### src/rtl/aes_round_sequencer.sv
// Round sequencer for the AES cores. It steps the shared round datapath through 10/12/14
// rounds in either direction and handshakes blocks in and out with valid/ready.
module aes_round_sequencer #(
    parameter int NUM_ROUNDS = 10,
    parameter int DATA_W     = 128
) (
    input  logic              clk,
    input  logic              n_rst,
    input  logic              in_valid,
    output logic              in_ready,
    input  logic              mode,
    input  logic [DATA_W-1:0] data_in,
    input  logic              abort,
    input  logic              key_ready,
    output logic [3:0]        round_idx,
    output logic              mode_q,
    output logic              state_load,
    output logic              sub_en,
    output logic              shift_en,
    output logic              mix_en,
    output logic              add_en,
    input  logic [DATA_W-1:0] datapath_in,
    output logic              out_valid,
    input  logic              out_ready,
    output logic [DATA_W-1:0] data_out,
    output logic              busy
);

    typedef enum logic [2:0] {
        IDLE,
        LOAD,
        INIT_ADD,
        ROUND,
        FINAL,
        CAPTURE,
        OUT
    } state_t;

    localparam logic [3:0] LAST_ROUND = 4'(NUM_ROUNDS);

    state_t              state_q;
    logic [3:0]          round_q;
    logic                outValid_q;
    logic [DATA_W-1:0]   dataOut_q;
    logic                unused_data_in;

    // The datapath loads data_in itself; the sequencer only tells it when.
    assign unused_data_in = ^data_in;

    assign in_ready  = (state_q == IDLE);
    assign busy      = (state_q != IDLE);
    assign out_valid = outValid_q;
    assign data_out  = dataOut_q;
    assign round_idx = mode_q ? (LAST_ROUND - round_q) : round_q;

    // Stage enables follow the current state and are suppressed while waiting for a key or aborting.
    always_comb begin
        state_load = 1'b0;
        sub_en     = 1'b0;
        shift_en   = 1'b0;
        mix_en     = 1'b0;
        add_en     = 1'b0;
        if (!abort) begin
            case (state_q)
                LOAD: begin
                    state_load = 1'b1;
                end
                INIT_ADD: begin
                    add_en = key_ready;
                end
                ROUND: begin
                    sub_en   = key_ready;
                    shift_en = key_ready;
                    mix_en   = key_ready;
                    add_en   = key_ready;
                end
                FINAL: begin
                    sub_en   = key_ready;
                    shift_en = key_ready;
                    add_en   = key_ready;
                end
                default: begin
                end
            endcase
        end
    end

    always_ff @(posedge clk) begin
        if (!n_rst) begin
            state_q    <= IDLE;
            round_q    <= 4'd0;
            mode_q     <= 1'b0;
            outValid_q <= 1'b0;
            dataOut_q  <= '0;
        end else if (abort && state_q != IDLE) begin
            state_q    <= IDLE;
            round_q    <= 4'd0;
            outValid_q <= 1'b0;
            dataOut_q  <= '0;
        end else begin
            case (state_q)
                IDLE: begin
                    if (in_valid) begin
                        mode_q  <= mode;
                        round_q <= 4'd0;
                        state_q <= LOAD;
                    end
                end
                LOAD: begin
                    state_q <= INIT_ADD;
                end
                INIT_ADD: begin
                    if (key_ready) begin
                        round_q <= 4'd1;
                        state_q <= ROUND;
                    end
                end
                ROUND: begin
                    // The last full round leaves the counter at NUM_ROUNDS for the final round key.
                    if (key_ready) begin
                        round_q <= round_q + 4'd1;
                        if (round_q == LAST_ROUND - 4'd1) begin
                            state_q <= FINAL;
                        end
                    end
                end
                FINAL: begin
                    if (key_ready) begin
                        state_q <= CAPTURE;
                    end
                end
                CAPTURE: begin
                    dataOut_q  <= datapath_in;
                    outValid_q <= 1'b1;
                    state_q    <= OUT;
                end
                OUT: begin
                    if (out_ready) begin
                        outValid_q <= 1'b0;
                        state_q    <= IDLE;
                    end
                end
                default: begin
                    state_q <= IDLE;
                end
            endcase
        end
    end

endmodule
### config.mk
export PLATFORM = ihp-sg13g2
export DESIGN_NAME = aes_round_sequencer
export DESIGN_NICKNAME = d
export VERILOG_FILES = /design/src/rtl/aes_round_sequencer.sv
export SDC_FILE = /design/constraint.sdc
export NUM_CORES = 1
export LEC_CHECK = 0
export ABC_AREA = 1
export BUFFER_PORTS_ARGS = -buffer_cell sg13g2_buf_1
export CORE_ASPECT_RATIO = 0.9
export CORE_MARGIN = 35
export CORE_UTILIZATION = 42
export CTS_BUF_LIST = sg13g2_buf_16
export DETAILED_ROUTE_END_ITERATION = 12
export GPL_TIMING_DRIVEN = 0
export HOLD_SLACK_MARGIN = 0.1
export PLACE_DENSITY = 0.85
export SYNTH_ARGS = -nofsm -noshare
export SYNTH_HDL_FRONTEND = slang
export SYNTH_SLANG_ARGS = --single-unit
### constraint.sdc
create_clock -name clk -period 1 [get_ports clk]
set_input_delay 0.3 -clock clk [delete_from_list [all_inputs] [get_ports clk]]
set_output_delay 0.3 -clock clk [all_outputs]
set_load 0.02 [all_outputs]
Word level (Yosys, flattened, before mapping)
Cells that the tools add are included.

Register bits: 137. Output and inout port bits: 141. Bits of input ports: 263. Logic and storage cells: 56.

Equality and inequality tests: 13. Bitwise logic cells: 2. Add/sub/neg operators: 2. Reductions and logical operators: 12. Muxes and demuxes: 22.

Operators with widths (count): 3-bit case mux with 7 select lines (1); 3-bit two-way mux (6); 4-bit two-way mux (4); 2-bit inequality test (second input constant) (6); 4-bit case mux with 3 select lines (1); 3-bit equality test (second input constant) (3); 1-bit two-way mux (9); 3-bit by 2-bit equality test with 1-bit output (second input constant) (2); 6-bit AND reduction (1); 3-bit nonzero test (2); 4-bit by 1-bit adder with 4-bit output (second input constant) (1); 4-bit equality test (second input constant) (1); 4-bit AND reduction (1); 2-bit OR reduction (2); 4-bit subtractor (first input constant) (1); 3-bit by 1-bit equality test with 1-bit output (second input constant) (1); 3-bit logical NOT (1); 3-bit AND reduction (1); 3-bit OR reduction (1); 1-bit NOT (2); 1-bit case mux with 2 select lines (1); 2-bit AND reduction (1); 2-bit nonzero test (1); 1-bit logical AND (1).

Logic depth before layout (Yosys ltp)
Gate-level depths: netlist (run 1).

Depth after elaboration: 4. Mapped depth: 9. Gate-level depth less buffers: 9.

Least setup slack after synthesis (run 1)
Ideal clock, no wire load.

Kind: register to output. Start: reg state_q[1]. End: out sub_en. Buffers on the path: 1. Data required time: 700 ps. Path slack: -87 ps. Data arrival time: 787 ps. Cell stages (with the launch flop): 6. Cell sequence: dfrbpq_1 > inv_1 > nor2_1 > nand2_2 > a21oi_1 > buf_1.

Cells in the longest elaborated chain, start to end: 4. Elaborated cells on any way between the ends: 5. Classes of those cells: eq/ne: 2; mux: 2; reduce/logical: 1.

Ends and longest elaborated chain: from (decl) (RTL line 41) `state_t state_q;`; from (signal assigned) (RTL line 90) `state_q <= IDLE;`; from (signal assigned) (RTL line 96) `state_q <= IDLE;`; from (signal assigned) (RTL line 106) `state_q <= LOAD;`; 3-bit equality test or 3-bit by 2-bit equality test with 1-bit output (tied branches); 2-bit OR reduction (no source line) *; 1-bit two-way mux * (2 in series); to (decl) (RTL line 18) `output logic sub_en,`.

Every way passes the cells marked *; elsewhere a longest branch is shown, timed or not.

Worst setup path after layout (run 1)
Start: reg state_q[1]. End: out sub_en.

Cells in the longest elaborated chain, start to end: 4. Elaborated cells on any way between the ends: 5. Classes of those cells: eq/ne: 2; mux: 2; reduce/logical: 1.

Ends and longest elaborated chain: 3-bit equality test or 3-bit by 2-bit equality test with 1-bit output (tied branches) (RTL line 64) `case (state_q)`; 2-bit OR reduction (no source line) *; 1-bit two-way mux * (RTL line 64); 1-bit two-way mux * (RTL line 63) `if (!abort) begin`.

Marks and branches as above.

==> impl_metrics.toml, run 1 <==
[clock_network]
cts-hold-fix-buffers = 0
cts_tree = "done"
clkTransAtPathRegs_ns = 0.02
clock_path_buffers = 3
root_buffer = "buf_16"
cts_made_buffers = 49
clkLatencyLatePin_ns = 0.29
cts.sinks = 137
ctsHtreeMaxLevel = 5

[timing]
unrepaired_setup_endpoints_after_global_routing = "yes"
max_slew_margin_vs_limit = 0.935
skew_ns = 0.00711
timing.hold.ws_ns = 0.185
max_fanout_violation_count = 1
total_setup_violations_reported_at_the_end_of_the_flow = 147
final_critical_path_setup_slack_ns = -0.302
fin_crit_sh = 1.30
post-route-min-period_ns = 1.30
least_margin_pin_slew_ns = 0.163
fmax_ghz = 0.768
final_max_slew_viols = 0
final_hold_viol_count = 0

[detailed_routing]
final_antenna_net_count = 0
via_count = 6400
detail_route.vias_per_cell = 5.13
drc = 0
drt_iter0_drc = 286
wire_per_inst_um = 32.4
drt_wl_total_um = 40400
drt_pre_antenna_iters = 4

[floorplan]
floorplan.initialDensity = 0.438
placeableCoreArea_um2 = 27700
dieWidth_um = 249
pin_count = 404
design.die.area_um2 = 57600
die_y_extent_um = 231
rows = 41
tapcell.inserted = 0

[hold_path]
min-delay-start = "datapath_in[77]"
min_delay_worst_endpoint = "data_out[77]"
min-delay-path-class = "in -> reg"
whs_path_depth = 3

[flow_run]
cap_viol_max_count = 0

[yosys]
synth_cell_type_count = 23
share_of_the_synthesized_netlist_area_taken_by_xor_and_xnor_gates = 0.00359
synth_simple_gate_area_share = 0.194
syn_inst = 663
syn_area_per_cell_um2 = 18.3
synth_area_um2 = 12100
synth_sequential_area_ratio = 0.553
synth_compound_area_frac = 0.151
yosys_warnings = 1
synth.ff_latch_count = 137
largest_family_of_logic_cells_by_synthesized_area = "simple AND/OR/NAND/NOR gates"
multiplexer_area_fraction_after_synthesis = 0

[placed_design]
place_congestion = 0.609
place_hpwl_um = 29800
port_buffers = 275
post-place-cells = 1117

[setup_path]
critical_path_required_ns = 0.70
reg2reg_from = "state_q[0]"
setup.worst_path.start_class = "register"
critPathKind = "reg -> out"
critPathArrivalTime_ns = 1.00
worst_setup_path_end_kind = "output port"
reg2reg_to = "data_out[67]"
critPathMaxFanout = 4
reg2reg_depth = 11
r2r_setup_slack_ns = -0.28

[global_routing]
grt_overflow = 0
globalRouteTotalUtil = 0.0895
grt_max_degree = 17
first_global_vias = 6720
grt_antenna_before_repair = 0
grt_pass1_wl_um = 56500

[power]
vdd_drop_max_v = 0.0163
cellPowerDensity_nw_per_um2 = 1070
power_leakage_nw = 658

[status]
result_of_the_run = "finished, violations left"
violations_in_the_final_reports = "fanout limit, setup timing"

[final_layout]
antenna_cells = 0
syn_to_final_growth_pct = 76.4
drive_above_1_share = 0.347
layout.nets = 1503
layoutNonFillerInstCount = 1247
final.fill_count = 1000
cell usage after synthesis:
| cell type | instances | area share |
|---|---|---|
| a21oi_2 | 101 | 0.12 |
| nor3_1 | 4 | 0.0030 |
| nand3_1 | 6 | 0.0045 |
| tiehi | 1 | 0.00060 |
| nand2_1 | 280 | 0.17 |
| a21oi_1 | 37 | 0.028 |
| xor2_1 | 2 | 0.0024 |
| nor2_2 | 1 | 0.00090 |
| nor2b_1 | 5 | 0.0037 |
| buf_1 | 2 | 0.0012 |
| buf_4 | 16 | 0.019 |
| nand2_2 | 3 | 0.0027 |
| dfrbpq_1 | 137 | 0.55 |
| inv_1 | 12 | 0.0054 |
| nor2_1 | 17 | 0.010 |
| nand2b_1 | 2 | 0.0015 |
| buf_2 | 5 | 0.0037 |
| inv_4 | 1 | 0.00090 |
| xnor2_1 | 1 | 0.0012 |
| buf_8 | 13 | 0.025 |
| o21ai_1 | 4 | 0.0030 |
| inv_2 | 2 | 0.0012 |
| buf_16 | 11 | 0.041 |
area by class of cell:
type / instances / area, um^2 / area share
buffer: 41 / 1370 / 0.0639
clock buffer: 49 / 2220 / 0.104
clock inverter: 9 / 49.0 / 0.00229
inverter: 15 / 116 / 0.00542
multi-input combinational: 463 / 4770 / 0.223
sequential: 137 / 6720 / 0.314
tie: 137 / 994 / 0.0464
timing repair buffer: 396 / 5180 / 0.242
critical path, cell delays in order, from the launching register on:
cell      delay (ns)
dfrbpq_2        0.20
inv_2           0.05
nor2_2          0.09
nand2_2         0.09
a21oi_2         0.10
buf_2           0.10
buf_8           0.08
flip-flops by register name, indices dropped and copies added (netlist names):
| register | count |
|---|---|
| state_q | 3 |
| data_out | 128 |
| out_valid | 1 |
| mode_q | 1 |
| round_q | 4 |
power breakdown:
part	total [mW]	switching [mW]	internal, mW
registers	8.15	0.178	7.97
logic	5.29	2.31	2.97
clock network	9.55	2.44	7.11
cell families (layout without fill, tap and decap cells):
kind of cell	after synthesis	after routing
and+or+nand+nor	318	318
AOI/OAI and AO/OA	142	142
DFF	137	137
buffers and inverters	62	510
xor gates and xnor gates	3	3
other	1	137
layout by cell type, fill, tap and decap left out, types with 5 or more instances in the layout:
cell type,count
buf_8,39
buf_1,294
a21oi_1,5
a21oi_2,133
nand3_1,6
dfrbpq_1,133
buf_4,16
tiehi,137
buf_16,117
nand2_1,196
nand2_2,87
nor2_1,11
nor2_2,7
buf_2,20
inv_1,19
what timing repair did:
| item | in CTS | in global routing |
|---|---|---|
| setup buffers | 79 | 23 |
| pin swaps | 34 | 26 |
| setup endpoints to repair | 146 | 149 |
| resized for setup | 340 | 80 |
metal layers:
metal / share of wire / routed length (um) / GRT usage / vias to the layer above
Metal1: - / - / - / 3273
Metal2: 0.54 / 22000 / 0.222 / 2969
Metal3: 0.43 / 17300 / 0.142 / 156
Metal4: 0.029 / 1180 / 0.00205 / 2
Metal5: 0 / 0 / 0 / -
stage by stage:
stage,worst slack (ns),total power [mW],util,cell area (um^2),setup TNS [ns]
after CTS,-0.284,22.3,0.752,20900,-21.69
after global placement,-0.116,10.7,0.545,15100,-11.27
after floorplan,-0.00391,9.97,-,13100,-0.387
final,-0.302,23.0,0.772,21400,-35.34
after global routing,-0.385,23.6,0.772,21400,-44.79
after detailed placement,-0.963,10.9,0.557,15400,-87.46
worst max path at each step:
stage | start | endpoint | slack, ns | cells after the start
after floorplan | state_q[0] | data_out[71] | -0.004 | 8
after global placement | state_q[1] | data_out[60] | -0.12 | 8
after detailed placement | abort | data_out[55] | -0.96 | 8
after CTS | state_q[0] | sub_en | -0.28 | 6
after global routing | state_q[1] | sub_en | -0.38 | 6
final | state_q[1] | sub_en | -0.30 | 6
(Power assumes the default switching activity.)
==> run 2: changes to the inputs <==
Settings changed: CORE_UTILIZATION 42 to 43, CTS_CLUSTER_SIZE set to 4, PLACE_DENSITY 0.85 to 0.84, TNS_END_PERCENT set to 20.
Clock period 1 ns to 1.2 ns, I/O delays scaled along.
==> run 2 against run 1 <==
Net effect:
- the run still ends with fanout limit, setup timing unresolved
- sequential share of layout area grew 4.3 points
- clock power shrank 17%
- utilization shrank 8.4 points
- total power shrank 23%
- wire length shrank 9.0%
- global-route usage shrank 0.64 points
- cell count shrank 2.9%
- clock skew shrank 0.0025 ns
- first-iteration DRC count grew 1.0%
- sequential power shrank 17%
- design area shrank 12%
- non-clock buffer count shrank 36
- critical path type unchanged
==> impl_metrics.toml, run 2 (same netlist as run 1, synthesis figures left out) <==
[status]
result_of_the_run = "finished, violations left"
violations_in_the_final_reports = "fanout limit, setup timing"

[power]
p_int_mw = 13.9
pwr-share-seq = 0.385
clkPwrFrac = 0.450
netSwitchingPower_mw = 3.69
cellPowerDensity_nw_per_um2 = 936
net_switching_fraction_of_the_power = 0.209
vdd_drop_max_v = 0.0130
p_comb_frac = 0.165
power_leakage_nw = 704

[timing]
fin_crit_sh = 1.14
max_fanout_violation_count = 1
least_margin_pin_slew_ns = 0.182
total_setup_violations_reported_at_the_end_of_the_flow = 75
final_max_slew_viols = 0
unrepaired_setup_endpoints_after_global_routing = "yes"
totalNegativeSetupSlack_ns = -5.59
skew_ns = 0.00464
final_critical_path_setup_slack_ns = -0.170
post-route-min-period_ns = 1.37
final_hold_viol_count = 0
timing.hold.ws_ns = 0.248
max_slew_margin_vs_limit = 0.927
fmax_ghz = 0.730

[floorplan]
die_y_extent_um = 229
rows = 41
placeableCoreArea_um2 = 27400
dieWidth_um = 247
tapcell.inserted = 0
pin_count = 404
floorplan.initialDensity = 0.444
design.die.area_um2 = 56700

[clock_network]
clkTransAtPathRegs_ns = 0.02
cts_tree = "done"
cts-hold-fix-buffers = 0
root_buffer = "buf_16"
clkLatencyLatePin_ns = 0.28
ctsHtreeMaxLevel = 5
cts.sinks = 137
clock_path_buffers = 3
cts_made_buffers = 49

[detailed_routing]
drt_iter0_drc = 289
route.metal4.wl_um = 943
via_count = 6053
final_antenna_net_count = 0
metal2Wirelength_um = 20000
detail_route.vias_per_cell = 5.00
drt_pre_antenna_iters = 4
wire_per_inst_um = 30.4
drc = 0
drt_wl_total_um = 36800
route.metal3.wl_um = 15900

[setup_path]
worst_setup_path_end_kind = "output port"
critical_path_required_ns = 0.84
crit_path_top_delay_cell = "dfrbpq_2"
critPathBufInv = 3
setup.worst_path.start_class = "register"
critPathMaxFanout = 3
crit_path_cell_trace = "buf_2, nor2_2, nand2_2, a21oi_2, buf_2, buf_8"
critPathKind = "reg -> out"
cp_common_cell = "buf_2"
critPathArrivalTime_ns = 1.01
cpLargestDelayFamily = "buffers and inverters"
cpPeakStageDelay_ns = 0.20

[final_layout]
final.fill_count = 1256
final-seq-area_um2 = 6720
postLayoutCellArea_um2 = 18800
largest_reg_flops = 128
layout_commonest_cell = "buf_1"
final_cell_mix = "buf_1, nand2_1, tiehi"
multi_input_gate_area_um2 = 4390
drive_above_1_share = 0.258
antenna_cells = 0
syn_to_final_growth_pct = 55.1
layout.nets = 1467

[flow_run]
cap_viol_max_count = 0

[hold_path]
min-delay-path-class = "in -> reg"

[placed_design]
placed_area_um2 = 15400
place_hpwl_um = 29100
place_congestion = 0.602
port_buffers = 275

[global_routing]
grt_antenna_before_repair = 0
grt_pass1_wl_um = 51100
globalRouteTotalUtil = 0.0831
grt_max_degree = 17
first_global_vias = 6270
grt_overflow = 0
==> run 2: final cells by class <==
class	instances	share of cell area
Clock inverter	9	0.00260
Tie cell	137	0.0528
Timing Repair Buffer	355	0.171
Multi-Input combinational cell	463	0.233
Clock buffer	49	0.118
Inverter	15	0.00540
Sequential cell	137	0.357
Buffer	46	0.0603
==> run 2: stage by stage <==
stage,cells,setup slack (ns),power [mW],util
after floorplan,799,0.0328,8.31,-
after global placement,1074,-0.0497,8.91,0.552
after detailed placement,1117,-0.781,9.09,0.564
after CTS,1206,-0.127,17.3,0.669
after global routing,1211,-0.242,18.1,0.688
final,1211,-0.170,17.6,0.688
==> run 2: path summary, 6_finish.rpt <==
| path | from | end | slack [ns] | depth (start not counted) |
|---|---|---|---|---|
| hold reg to reg | data_out[84] | data_out[84] | 0.29 | 2 |
| setup / recovery | state_q[1] | shift_en | -0.17 | 6 |
| hold / removal | datapath_in[83] | data_out[83] | 0.25 | 3 |
| setup reg to reg | state_q[1] | state_q[1] | -0.13 | 16 |
==> run 2: layer usage <==
metal	part of all wire	global-route usage
Metal5	0	0
Metal3	0.43	0.133
Metal4	0.026	0.00214
Metal2	0.54	0.206
==> run 2: power groups by stage <==
stage	Combinational, mW	Sequential [mW]	Clock, mW
final	2.90	6.79	7.94
after global routing	3.12	6.82	8.21
after CTS	2.53	6.79	7.99
after detailed placement	2.29	6.80	0
after global placement	2.12	6.78	0
after floorplan	1.39	6.92	0
==> run 2: worst reg2reg max path, stage by stage (launching register included) <==
cell	delay, ns
dfrbpq_2	0.20
inv_4	0.04
nor2_2	0.08
buf_1	0.09
buf_2	0.07
buf_2	0.06
buf_2	0.07
buf_2	0.07
buf_2	0.07
buf_2	0.06
buf_2	0.06
buf_1	0.06
buf_1	0.07
a21oi_2	0.05
nand3_1	0.05
nand2_1	0.06
nor2b_1	0.06
==> run 2: timing repair <==
item / 4_1_cts / 5_1_grt
gates resized for setup: 94 / 85
setup buffers: 32 / 13
endpoints found under the hold margin: 0 / 0
endpoints found under the setup margin: 131 / 124
cloned: 0 / 0
pin swaps: 7 / 10
